$ cat config.mk
export PLATFORM = asap7
export DESIGN_NAME = muldiv_sequencer
export DESIGN_NICKNAME = d
export VERILOG_FILES = /design/src/rtl/muldiv_pkg.sv /design/src/rtl/muldiv_sequencer.sv
export SDC_FILE = /design/constraint.sdc
export NUM_CORES = 1
export LEC_CHECK = 0
export BUFFER_PORTS_ARGS = -buffer_cell BUFx3_ASAP7_75t_R
export CORE_ASPECT_RATIO = 0.7
export CORE_UTILIZATION = 57
export CORNER = WC
export DETAILED_ROUTE_END_ITERATION = 7
export MAX_ROUTING_LAYER = M5
export PLACE_DENSITY = 0.81
export SLEW_MARGIN = 20
export SYNTH_ARGS = -nofsm -noshare
export SYNTH_HDL_FRONTEND = slang
export SYNTH_SLANG_ARGS = --single-unit
$ cat constraint.sdc
# times in ps, capacitances in fF
create_clock -name clock -period 610 [get_ports clock]
set_input_delay 30.5 -clock clock [delete_from_list [all_inputs] [get_ports clock]]
set_output_delay 30.5 -clock clock [all_outputs]
set_load 2 [all_outputs]
$ cat src/rtl/muldiv_pkg.sv
// Shared definitions for the RV32M multiply/divide sequencer: state encoding,
// M-extension funct3 values, ALU control codes and the iteration count.
package muldiv_pkg;

  localparam int unsigned NumIter = 32;

  typedef enum logic [2:0] {
    StIdle,
    StNegA,
    StNegB,
    StMulStep,
    StDivCmp,
    StDivSub,
    StFixSign,
    StDone
  } state_e;

  localparam logic [2:0] F3Mul  = 3'b000;
  localparam logic [2:0] F3Div  = 3'b100;
  localparam logic [2:0] F3Divu = 3'b101;
  localparam logic [2:0] F3Rem  = 3'b110;
  localparam logic [2:0] F3Remu = 3'b111;

  localparam logic [5:0] ALU_CTRL_ADD  = 6'b000000;
  localparam logic [5:0] ALU_CTRL_SUB  = 6'b001000;
  localparam logic [5:0] ALU_CTRL_SLTU = 6'b000011;

  // MUL plus the four divide/remainder codes (all have funct3[2] set).
  function automatic logic f3_supported(input logic [2:0] f3);
    return (f3 == F3Mul) || f3[2];
  endfunction

endpackage

$ cat src/rtl/muldiv_sequencer.sv
// Multi-cycle RV32M MUL/DIV/DIVU/REM/REMU controller that borrows the
// execute-stage ALU. Shift-add multiply, restoring divide.
// Optional build macro: MULDIV_MUL_EARLY_EXIT_EN ends MUL once the remaining
// multiplier bits are all zero.
module muldiv_sequencer
  import muldiv_pkg::*;
#(
  parameter int unsigned XLEN = 32
) (
  input  logic            clock,
  input  logic            reset,
  input  logic            start,
  input  logic [2:0]      funct3,
  input  logic [XLEN-1:0] rs1,
  input  logic [XLEN-1:0] rs2,
  output logic            busy,
  output logic            done,
  output logic [XLEN-1:0] result,
  output logic [5:0]      alu_control,
  output logic [XLEN-1:0] alu_op_a,
  output logic [XLEN-1:0] alu_op_b,
  input  logic [XLEN-1:0] alu_result
);

  state_e state_q, state_d;
  // a: multiplicand / dividend-then-quotient; b: multiplier / divisor;
  // acc: product accumulator / partial remainder.
  logic [XLEN-1:0] a_q, a_d, b_q, b_d, acc_q, acc_d, result_q, result_d;
  logic [2:0]      f3_q, f3_d;
  logic [5:0]      cnt_q, cnt_d;
  logic            ge_q, ge_d, sa_q, sa_d, sb_q, sb_d;

  logic [XLEN-1:0] rprime, fix_val;
  logic            ge, neg, last;

  // State and datapath registers, synchronous reset.
  always_ff @(posedge clock) begin
    if (reset) begin
      state_q  <= StIdle;
      a_q      <= '0;
      b_q      <= '0;
      acc_q    <= '0;
      result_q <= '0;
      f3_q     <= '0;
      cnt_q    <= '0;
      ge_q     <= 1'b0;
      sa_q     <= 1'b0;
      sb_q     <= 1'b0;
    end else begin
      state_q  <= state_d;
      a_q      <= a_d;
      b_q      <= b_d;
      acc_q    <= acc_d;
      result_q <= result_d;
      f3_q     <= f3_d;
      cnt_q    <= cnt_d;
      ge_q     <= ge_d;
      sa_q     <= sa_d;
      sb_q     <= sb_d;
    end
  end

  // Next-state, datapath updates and ALU drives.
  always_comb begin
    state_d     = state_q;
    a_d         = a_q;
    b_d         = b_q;
    acc_d       = acc_q;
    result_d    = result_q;
    f3_d        = f3_q;
    cnt_d       = cnt_q;
    ge_d        = ge_q;
    sa_d        = sa_q;
    sb_d        = sb_q;
    alu_control = ALU_CTRL_ADD;
    alu_op_a    = '0;
    alu_op_b    = '0;
    rprime      = '0;
    fix_val     = '0;
    ge          = 1'b0;
    neg         = 1'b0;
    last        = 1'b0;

    unique case (state_q)
      StIdle: begin
        if (start) begin
          f3_d  = funct3;
          a_d   = rs1;
          b_d   = rs2;
          acc_d = '0;
          cnt_d = '0;
          ge_d  = 1'b0;
          sa_d  = rs1[XLEN-1];
          sb_d  = rs2[XLEN-1];
          if (!f3_supported(funct3)) begin
            state_d  = StDone;
            result_d = '0;
          end else if (funct3[2] && (rs2 == '0)) begin
            // Divide by zero: quotient all ones, remainder is the dividend.
            state_d  = StDone;
            result_d = funct3[1] ? rs1 : '1;
`ifdef MULDIV_MUL_EARLY_EXIT_EN
          end else if ((funct3 == F3Mul) && (rs2 == '0)) begin
            state_d  = StDone;
            result_d = '0;
`endif
          end else if (funct3 == F3Mul) begin
            state_d = StMulStep;
          end else if (funct3[0]) begin
            state_d = StDivCmp;
          end else begin
            state_d = StNegA;
          end
        end
      end

      StNegA: begin
        alu_control = ALU_CTRL_SUB;
        alu_op_b    = a_q;
        if (a_q[XLEN-1]) a_d = alu_result;
        state_d = StNegB;
      end

      StNegB: begin
        alu_control = ALU_CTRL_SUB;
        alu_op_b    = b_q;
        if (b_q[XLEN-1]) b_d = alu_result;
        state_d = StDivCmp;
      end

      StMulStep: begin
        alu_control = ALU_CTRL_ADD;
        alu_op_a    = acc_q;
        alu_op_b    = a_q;
        if (b_q[0]) acc_d = alu_result;
        a_d   = a_q << 1;
        b_d   = b_q >> 1;
        cnt_d = cnt_q + 6'd1;
        last  = (cnt_q == 6'(NumIter - 1));
`ifdef MULDIV_MUL_EARLY_EXIT_EN
        last  = last || ((b_q >> 1) == '0);
`endif
        if (last) begin
          state_d  = StDone;
          result_d = acc_d;
        end
      end

      StDivCmp: begin
        // Shift one dividend bit into the remainder; rem[31] is the implied
        // 33rd bit, so when set the shifted value always exceeds the divisor.
        rprime      = {acc_q[XLEN-2:0], a_q[XLEN-1]};
        alu_control = ALU_CTRL_SLTU;
        alu_op_a    = rprime;
        alu_op_b    = b_q;
        ge          = acc_q[XLEN-1] | ~alu_result[0];
        acc_d       = rprime;
        a_d         = {a_q[XLEN-2:0], ge};
        ge_d        = ge;
        state_d     = StDivSub;
      end

      StDivSub: begin
        alu_control = ALU_CTRL_SUB;
        alu_op_a    = acc_q;
        alu_op_b    = b_q;
        if (ge_q) acc_d = alu_result;
        cnt_d = cnt_q + 6'd1;
        if (cnt_q == 6'(NumIter - 1)) begin
          if (!f3_q[0]) begin
            state_d = StFixSign;
          end else begin
            state_d  = StDone;
            result_d = f3_q[1] ? acc_d : a_q;
          end
        end else begin
          state_d = StDivCmp;
        end
      end

      StFixSign: begin
        fix_val     = f3_q[1] ? acc_q : a_q;
        neg         = f3_q[1] ? sa_q : (sa_q ^ sb_q);
        alu_control = ALU_CTRL_SUB;
        alu_op_b    = fix_val;
        result_d    = neg ? alu_result : fix_val;
        state_d     = StDone;
      end

      StDone: begin
        state_d = StIdle;
      end

      default: begin
        state_d = StIdle;
      end
    endcase
  end

  assign busy   = (state_q != StIdle);
  assign done   = (state_q == StDone);
  assign result = result_q;

endmodule
==> metrics.yaml, run 1 <==
status:
  status: "complete, no violations"
synth:
  synth_area_leaders: "DFFHQNx1 (24%), OA21x2 (10%), BUFx2 (7.9%)"
  yosysUniqueCellTypes: 32
  ys_seq_elements: 142
  synthCells: 1493
  synthArstFlopShare_pct: 0
  synth_top_area_share_pct: 23.8
  synthesis.area_um2: 174
  synth_area_leader_cell: "DFFHQNx1"
  yosysSeqAreaShare_pct: 23.8
  yosysWarnings: 1
  postSynthAreaPerCell_um2: 0.116
  ys.flop_type: "DFFHQNx1"
place:
  dp_hpwl_mm: 3.65
  place_area_um2: 184
  dp_slack_ps: 61.1
  port_buffers: 202
  gp_congestion: 0.696
die:
  dieWidth_um: 22.9
  start_util_pct: 58.4
  ioPinCount: 206
  dieHeight_um: 16.6
  core-area_um2: 298
  num_rows: 53
  dieArea_um2: 380
clock_network:
  cts_max_path_buffers: 2
  clkTransAtPathRegs_ps: 25
  clockRootBuffer: "BUFx4"
  cts_buffers: 17
  cts_max_level: 4
  insertion_delay_ps: 129
  tritoncts: "built"
  clock_sinks: 142
power_and_ir_drop:
  switching_share_pct: 42.4
  pwr-share-clk_pct: 13.8
  switching_power_uw: 771
  p_int_mw: 1.04
  seqPwrFrac_pct: 23.8
  leakage_nw: 2890
  power_density_nw_per_um2: 8720
  peakVddDrop_mv: 4.77
  p_comb_share_pct: 62.5
critical_path:
  crit-reg2reg-launch: "state_q[0]"
  reg2regPathDepth: 11
  critPathLaunchType: "register"
  endpoint_kind: "output pin"
  critPathRequiredTime_ps: 580
  rr_endpoint: "a_q[6]"
  r2r_slack_ps: 17
  arrival_ps: 574
  path_class: "reg2out"
  crit_fanout: 20
worst_hold_path:
  hp-class: "in2reg"
  holdPathStages: 5
  hold_path_end: "b_q[12]"
  hp-start: "alu_result[12]"
drt:
  ant_nets: 0
  drt-vias-per-instance: 9.19
  vias: 17800
  first_pass_iters: 4
  wl_mm: 5.79
  drt_iter0_drc: 665
  route.detailed.drc: 0
  wl_per_cell_um: 3.00
final_layout:
  fin_area_um2: 209
  final_common_cell: "BUFx2"
  seqCellArea_um2: 41.5
  most-common-layout-cells: "BUFx2 (267), BUFx3 (220), OA21x2 (174)"
  syn2layout_area_growth_pct: 20.1
  drive_gt1_share_pct: 52.6
  post-route-util_pct: 70.1
  nNetsFinal: 1915
  fill_cells: 1416
  multi_input_area_um2: 111
  antennaDiodeCount: 0
sta:
  relSlewSlack_pct: 29.0
  finalCritPeriodShare_pct: 99.2
  hold_viol: 0
  finalMaxSlewViolations: 0
  min_period_ps: 605
  skew_ps: 7.60
  worst_pin_slew_ps: 227
  timing.setup.tns_ps: 0
  fin_ws_ps: 5.06
  fmax_mhz: 1650
  setup_viol: 0
  rsz0062_at_grt: "no"
global_routing:
  grt_max_degree: 55
  grt_pass1_vias: 15300
  globalRouteTotalUtil_pct: 22.8
  grt_overflow: 0
  grt_pass1_wl_mm: 8.55
job:
  maxCapViolations: 0
-- metrics by stage --
| stage | instances | hold WS, ps | power, mW |
|---|---|---|---|
| 2_1_floorplan | 1495 | 64.6 | 1.25 |
| 3_3_place_gp | 1654 | 86.4 | 1.41 |
| 3_5_place_dp | 1654 | 87.1 | 1.42 |
| 4_1_cts | 1927 | 0.493 | 1.78 |
| 5_1_grt | 1932 | 0.553 | 1.85 |
| 6_report | 1932 | 5.01 | 1.82 |
-- per-layer routing --
layer	track usage, %	vias to the layer above	routed length [µm]	part of all wire (%)
M1	-	6158	-	-
M2	42.7	9059	1820	31
M3	32.6	2251	2560	44
M4	6.81	288	1220	21
M5	3.79	0	189	3.3
M6	-	0	0	0
M7	-	-	0	0
-- cells by family (layout without fill, tap and decap cells) --
logic type / after synthesis / count (layout) / share of synthesized area (%)
DFF: 142 / 142 / 23.8
xor gates and xnor gates: 3 / 3 / 0.277
buffers and inverters: 346 / 677 / 12.3
and+or+nand+nor: 389 / 389 / 20.3
AOI/OAI and AO/OA: 612 / 612 / 43.3
other: 1 / 3 / 0.0252
-- critical path, stage by stage, from the launching register on --
cell	delay, ps
DFFHQNx2	110
INVx2	49
AND3x2	74
AOI22x1	27
BUFx3	67
OA222x2	63
INVx1	17
BUFx3	30
-- worst max path at each step --
stage                           from           end  slack (ps)  depth (start not counted)
final                     state_q[2]  alu_op_b[31]           5                          7
after global routing      state_q[1]  alu_op_a[20]         0.3                          7
after CTS                 state_q[1]  alu_op_a[15]          16                          7
after detailed placement      rs2[0]    result[18]          61                          8
after global placement    state_q[0]       a_q[24]          66                          8
after floorplan           state_q[0]        a_q[2]         112                          8
-- synthesized netlist by cell type, types with 34 or more instances --
library cell / number
BUFx2: 189
OA21x2: 174
INVx1: 148
DFFHQNx1: 142
AND2x2: 100
NAND2x1: 81
AND3x1: 76
AO21x1: 71
OA211x2: 71
AO32x1: 65
AO221x1: 63
AOI211x1: 62
OR3x1: 42
OR4x1: 38
AOI21x1: 34
AOI22x1: 34
-- flip-flops by register name (all words and copies together) (netlist names), 2 cells and up --
register  count
acc_q        32
f3_q          2
a_q          32
result       32
b_q          32
cnt_q         6
state_q       3
-- power by group through the flow --
stage	logic [mW]	clock network [mW]	registers, mW
after floorplan	0.831	0	0.419
after global placement	0.976	0	0.436
after detailed placement	0.985	0	0.436
after CTS	1.10	0.247	0.428
after global routing	1.16	0.255	0.435
final	1.14	0.250	0.432
-- cell type report --
| cell class | count | share of cell area [%] |
|---|---|---|
| Clock inverter | 3 | 0.133 |
| Inverter | 148 | 3.17 |
| Clock buffer | 29 | 2.80 |
| Multi-Input combinational cell | 1004 | 53.3 |
| Tap cell | 106 | 1.48 |
| Timing Repair Buffer | 497 | 19.2 |
| Tie cell | 3 | 0.0629 |
| Sequential cell | 142 | 19.9 |
-- repair_timing --
action / 4_1_cts / 5_1_grt
hold buffers: 234 / 5
pin swaps: 0 / 0
resized for setup: 10 / 1
setup buffers: 7 / 0
setup endpoints to repair: 64 / 10
endpoints found under the hold margin: 73 / 6
Power figures use the tool's default switching activity.
==> inputs of run 2 (changes only) <==
--- a/config.mk
+++ b/config.mk
@@ -7,11 +7,11 @@
 export LEC_CHECK = 0
 export BUFFER_PORTS_ARGS = -buffer_cell BUFx3_ASAP7_75t_R
 export CORE_ASPECT_RATIO = 0.7
-export CORE_UTILIZATION = 57
+export CORE_UTILIZATION = 40
 export CORNER = WC
 export DETAILED_ROUTE_END_ITERATION = 7
 export MAX_ROUTING_LAYER = M5
-export PLACE_DENSITY = 0.81
+export SKIP_LAST_GASP = 1
 export SLEW_MARGIN = 20
 export SYNTH_ARGS = -nofsm -noshare
 export SYNTH_HDL_FRONTEND = slang
==> metrics.yaml, run 2 (same netlist as run 1, synthesis figures left out) <==
place:
  dp_slack_ps: 60.8
  port_buffers: 202
  dpl.cell_count: 1695
  place_area_um2: 187
  dp_hpwl_mm: 4.21
  gp_congestion: 0.653
power_and_ir_drop:
  seqPwrFrac_pct: 23.7
  switching_share_pct: 42.1
  power_mw: 1.84
  peakVddDrop_mv: 5.14
  leakage_nw: 2840
  p_comb_share_pct: 59.1
  power_density_nw_per_um2: 8980
  switching_power_uw: 773
  p_int_mw: 1.06
  pwr-share-clk_pct: 17.1
job:
  maxCapViolations: 0
drt:
  wl_mm: 6.09
  vias: 16900
  first_pass_iters: 4
  route.detailed.drc: 0
  ant_nets: 0
  drt_iter0_drc: 532
  drt-vias-per-instance: 9.09
  wl_per_cell_um: 3.27
clock_network:
  cts_buffers: 17
  tritoncts: "built"
  clockRootBuffer: "BUFx8"
  clkTransAtPathRegs_ps: 20
  cts_max_path_buffers: 2
  clock_sinks: 142
  insertion_delay_ps: 117
  cts_max_level: 4
final_layout:
  final_common_cell: "BUFx3"
  antennaDiodeCount: 0
  most-common-layout-cells: "BUFx3 (214), BUFx2 (175), OA21x2 (174)"
  post-route-util_pct: 47.6
  stdcell_count: 1860
  syn2layout_area_growth_pct: 17.7
  nNetsFinal: 1821
  fin_area_um2: 204
  fill_cells: 2260
  drive_gt1_share_pct: 50.0
sta:
  finalCritPeriodShare_pct: 99.5
  worst_pin_slew_ps: 250
  setup_viol: 0
  fmax_mhz: 1650
  skew_ps: 9.82
  fin_ws_ps: 2.98
  finalMaxSlewViolations: 0
  rsz0062_at_grt: "yes"
  hold_viol: 0
  min_period_ps: 607
  relSlewSlack_pct: 22.0
die:
  num_rows: 64
  dieArea_um2: 523
  start_util_pct: 40.5
  core-area_um2: 429
  ioPinCount: 206
  dieWidth_um: 26.9
  dieHeight_um: 19.4
worst_hold_path:
  hold_path_end: "ge_q"
  holdPathStages: 4
  hp-start: "alu_result[0]"
  hp-class: "in2reg"
status:
  status: "complete, no violations"
critical_path:
  path_class: "reg2out"
  endpoint_kind: "output pin"
  r2r_slack_ps: 46
  rr_endpoint: "b_q[23]"
  critPathLaunchType: "register"
  crit_fanout: 32
  arrival_ps: 577
  critPathRequiredTime_ps: 580
  crit-reg2reg-launch: "state_q[1]"
  reg2regPathDepth: 8
global_routing:
  globalRouteTotalUtil_pct: 17.6
  grt_overflow: 0
  grt_max_degree: 62
  grt_pass1_wl_mm: 8.78
  grt_pass1_vias: 14500
==> run 2: metrics by stage <==
| step | hold WS (ps) | setup TNS [ps] |
|---|---|---|
| CTS | 2.39 | 0 |
| global placement | 86.5 | 0 |
| global route | 6.32 | -26.9 |
| floorplan | 64.6 | 0 |
| detailed placement | 87.1 | 0 |
| finish | 8.26 | 0 |
==> run 2: power by group through the flow <==
stage	clock [mW]	combinational [mW]	sequential, mW
after global routing	0.323	1.13	0.439
after floorplan	0	0.831	0.419
after CTS	0.315	1.07	0.433
after detailed placement	0	1.01	0.440
after global placement	0	1.00	0.441
final	0.315	1.09	0.435
==> run 2: final cells by class <==
class | count | area [µm²] | share of cell area, %
inverter | 148 | 6.65 | 3.25
clock buffer | 24 | 7.26 | 3.55
tie | 3 | 0.131 | 0.0642
multi-input combinational | 1004 | 111 | 54.3
tap | 128 | 3.73 | 1.83
sequential | 142 | 41.5 | 20.3
timing repair buffer | 403 | 33.4 | 16.3
clock inverter | 8 | 0.714 | 0.349
==> run 2: worst max path at each step <==
stage	startpoint	end
3_5_place_dp	rs2[17]	result[15]
6_report	state_q[1]	alu_op_a[20]
3_3_place_gp	rs2[17]	result[16]
2_1_floorplan	state_q[0]	a_q[2]
5_1_grt	state_q[1]	alu_op_a[0]
4_1_cts	state_q[1]	alu_op_b[21]
==> run 2: layer usage <==
layer,routed length [µm],vias up,global-route usage [%],share of wire (%)
M3,2700,1604,25.3,44
M7,0,-,-,0
M4,894,219,5.12,15
M1,-,5970,-,-
M2,2310,9118,33.0,38
M6,0,0,-,0
M5,183,0,2.67,3.0
==> run 2: worst max-delay path: stages, from the launching register on <==
cell,delay (ps)
DFFHQNx2,121
AND2x2,62
NAND2x1,55
INVx4,50
BUFx6f,54
AO32x1,66
BUFx3,36
==> run 2: timing repair <==
action	CTS	global route
setup buffers	3	0
pin swaps	0	0
gates resized for setup	8	3
setup endpoints to repair	60	49
endpoints found under the hold margin	72	0
hold buffers	130	0
==> inputs of run 3 (changes only) <==
--- a/config.mk
+++ b/config.mk
@@ -5,6 +5,7 @@
 export SDC_FILE = /design/constraint.sdc
 export NUM_CORES = 1
 export LEC_CHECK = 0
+export ABC_AREA = 1
 export BUFFER_PORTS_ARGS = -buffer_cell BUFx3_ASAP7_75t_R
 export CORE_ASPECT_RATIO = 0.7
 export CORE_UTILIZATION = 40
==> metrics.yaml, run 3 <==
power_and_ir_drop:
  power_density_nw_per_um2: 7720
  peakVddDrop_mv: 3.77
  p_int_uw: 919
  seqPwrFrac_pct: 21.3
  switching_share_pct: 47.7
  p_comb_share_pct: 62.4
  switching_power_uw: 839
  pwr-share-clk_pct: 16.4
  leakage_nw: 2920
clock_network:
  cts_max_path_buffers: 2
  cts_buffers: 17
  clkTransAtPathRegs_ps: 20
  tritoncts: "built"
  insertion_delay_ps: 118
  cts_max_level: 4
  clock_sinks: 142
  clockRootBuffer: "BUFx8"
sta:
  rsz0062_at_grt: "yes"
  worst_pin_slew_ps: 220
  fmax_mhz: 1660
  relSlewSlack_pct: 31.1
  skew_ps: 10.4
  setup_viol: 0
  fin_hold_ws_ps: 1.95
  min_period_ps: 602
  finalCritPeriodShare_pct: 98.6
  hold_viol: 0
  finalMaxSlewViolations: 0
synth:
  synth_area_leaders: "DFFHQNx1 (21%), NAND2x1 (11%), OAI21x1 (9.1%)"
  postSynthAreaPerCell_um2: 0.110
  yosysWarnings: 1
  synth_comb_area_leader: "compound AO/OA/AOI/OAI gates"
  ys_seq_elements: 142
  synth_xor_xnor_area_share_pct: 0.0811
  yosys.area_share.simple_pct: 31.5
  synth_top_area_share_pct: 20.9
  synthesis.area_um2: 198
  yosysUniqueCellTypes: 33
  synthAdderAreaFrac_pct: 0
  synthCells: 1791
  synth_top_cells_by_count: "NAND2x1 (256), INVx1 (220), NOR2x1 (205)"
  ys.flop_type: "DFFHQNx1"
  synthArstFlopShare_pct: 0
  synth-compound-area-share_pct: 36.4
  synth_area_leader_cell: "DFFHQNx1"
  synth_most_common_cell: "NAND2x1"
  yosysSeqAreaShare_pct: 20.9
final_layout:
  syn2layout_area_growth_pct: 15.5
  fill_cells: 2643
  post-route-util_pct: 46.9
  final_common_cell: "NAND2x1"
  seqCellArea_um2: 41.5
  multi_input_area_um2: 134
  antennaDiodeCount: 0
  drive_gt1_share_pct: 29.7
  most-common-layout-cells: "NAND2x1 (256), INVx1 (213), BUFx3 (211)"
  nNetsFinal: 2095
  stdcell_count: 2177
critical_path:
  endpoint_kind: "output pin"
  critPathLaunchType: "register"
  path_class: "reg2out"
  crit_fanout: 34
  arrival_ps: 571
  critPathRequiredTime_ps: 580
drt:
  wl_per_cell_um: 2.82
  drt_iter0_drc: 401
  wl_mm: 6.14
  ant_nets: 0
  vias: 17500
  drt-vias-per-instance: 8.02
  route.detailed.drc: 0
  first_pass_iters: 4
die:
  num_rows: 68
  dieHeight_um: 20.6
  start_util_pct: 40.6
  ioPinCount: 206
  dieWidth_um: 28.6
  dieArea_um2: 589
  core-area_um2: 487
worst_hold_path:
  hp-class: "in2reg"
place:
  dp_hpwl_mm: 4.70
  gp_congestion: 0.692
  dpl.cell_count: 2065
  port_buffers: 202
global_routing:
  grt_overflow: 0
  grt_max_degree: 77
  grt_pass1_wl_mm: 8.98
  globalRouteTotalUtil_pct: 15.9
  grt_pass1_vias: 15500
status:
  status: "complete, no violations"
job:
  maxCapViolations: 0
-- run 3: path summary, 6_finish.rpt --
path	start	end	slack, ps	depth (start not counted)
min	rs1[0]	a_q[0]	2	4
max	f3_q[1]	alu_op_b[7]	8	6
min reg2reg	result[19]	result[19]	93	3
max reg2reg	state_q[2]	a_q[20]	54	9
-- run 3: layout make-up --
cell class                      instances  area share (%)
Multi-Input combinational cell       1263            58.8
Sequential cell                       142            18.2
Timing Repair Buffer                  339            12.9
Inverter                              227            4.46
Clock buffer                           20            2.60
Tap cell                              171            2.18
Clock inverter                         12           0.811
Tie cell                                3          0.0575
-- run 3: power groups by stage --
stage          Clock, mW  Sequential, mW  Combinational (mW)
3_3_place_gp           0           0.383                1.07
6_report           0.288           0.375                1.10
4_1_cts            0.289           0.375                1.09
2_1_floorplan          0           0.377               0.882
5_1_grt            0.297           0.378                1.14
3_5_place_dp           0           0.383                1.08
-- run 3: cells by family (layout without fill, tap and decap cells) --
| family | Yosys count | in the layout |
|---|---|---|
| compound gates | 637 | 637 |
| xor+xnor | 1 | 1 |
| buf+inv | 385 | 598 |
| flops | 142 | 142 |
| other cells | 1 | 3 |
| simple gates | 625 | 625 |
-- run 3: timing repair --
action | 4_1_cts | 5_1_grt
setup endpoints to repair | 43 | 27
gates resized for setup | 5 | 9
gates cloned | 0 | 0
hold buffers | 76 | 0
endpoints found under the hold margin | 81 | 0
setup buffers | 2 | 0
-- run 3: layer usage --
| metal | wire length (µm) | track usage [%] | up-vias |
|---|---|---|---|
| M1 | - | - | 6376 |
| M2 | 2200 | 27.2 | 9693 |
| M7 | 0 | - | - |
| M4 | 516 | 1.93 | 195 |
| M6 | 0 | - | 0 |
| M5 | 189 | 2.62 | 0 |
| M3 | 3240 | 27.1 | 1201 |
-- run 3: stage by stage --
stage / setup slack [ps] / cell area (µm²) / setup TNS, ps / power, mW
2_1_floorplan: 139 / 198 / 0 / 1.26
3_3_place_gp: 84.8 / 214 / 0 / 1.45
3_5_place_dp: 74.8 / 214 / 0 / 1.46
4_1_cts: 0.386 / 227 / 0 / 1.76
5_1_grt: -2.55 / 228 / -5.75 / 1.82
6_report: 8.36 / 228 / 0 / 1.76
-- run 3: critical path: stages (launching register included) --
cell and delay (ps):
DFFHQNx3 127, BUFx4f 85, NAND2x1 67, OAI21x1 38, AO32x1 61, AO21x1 36, BUFx3 31
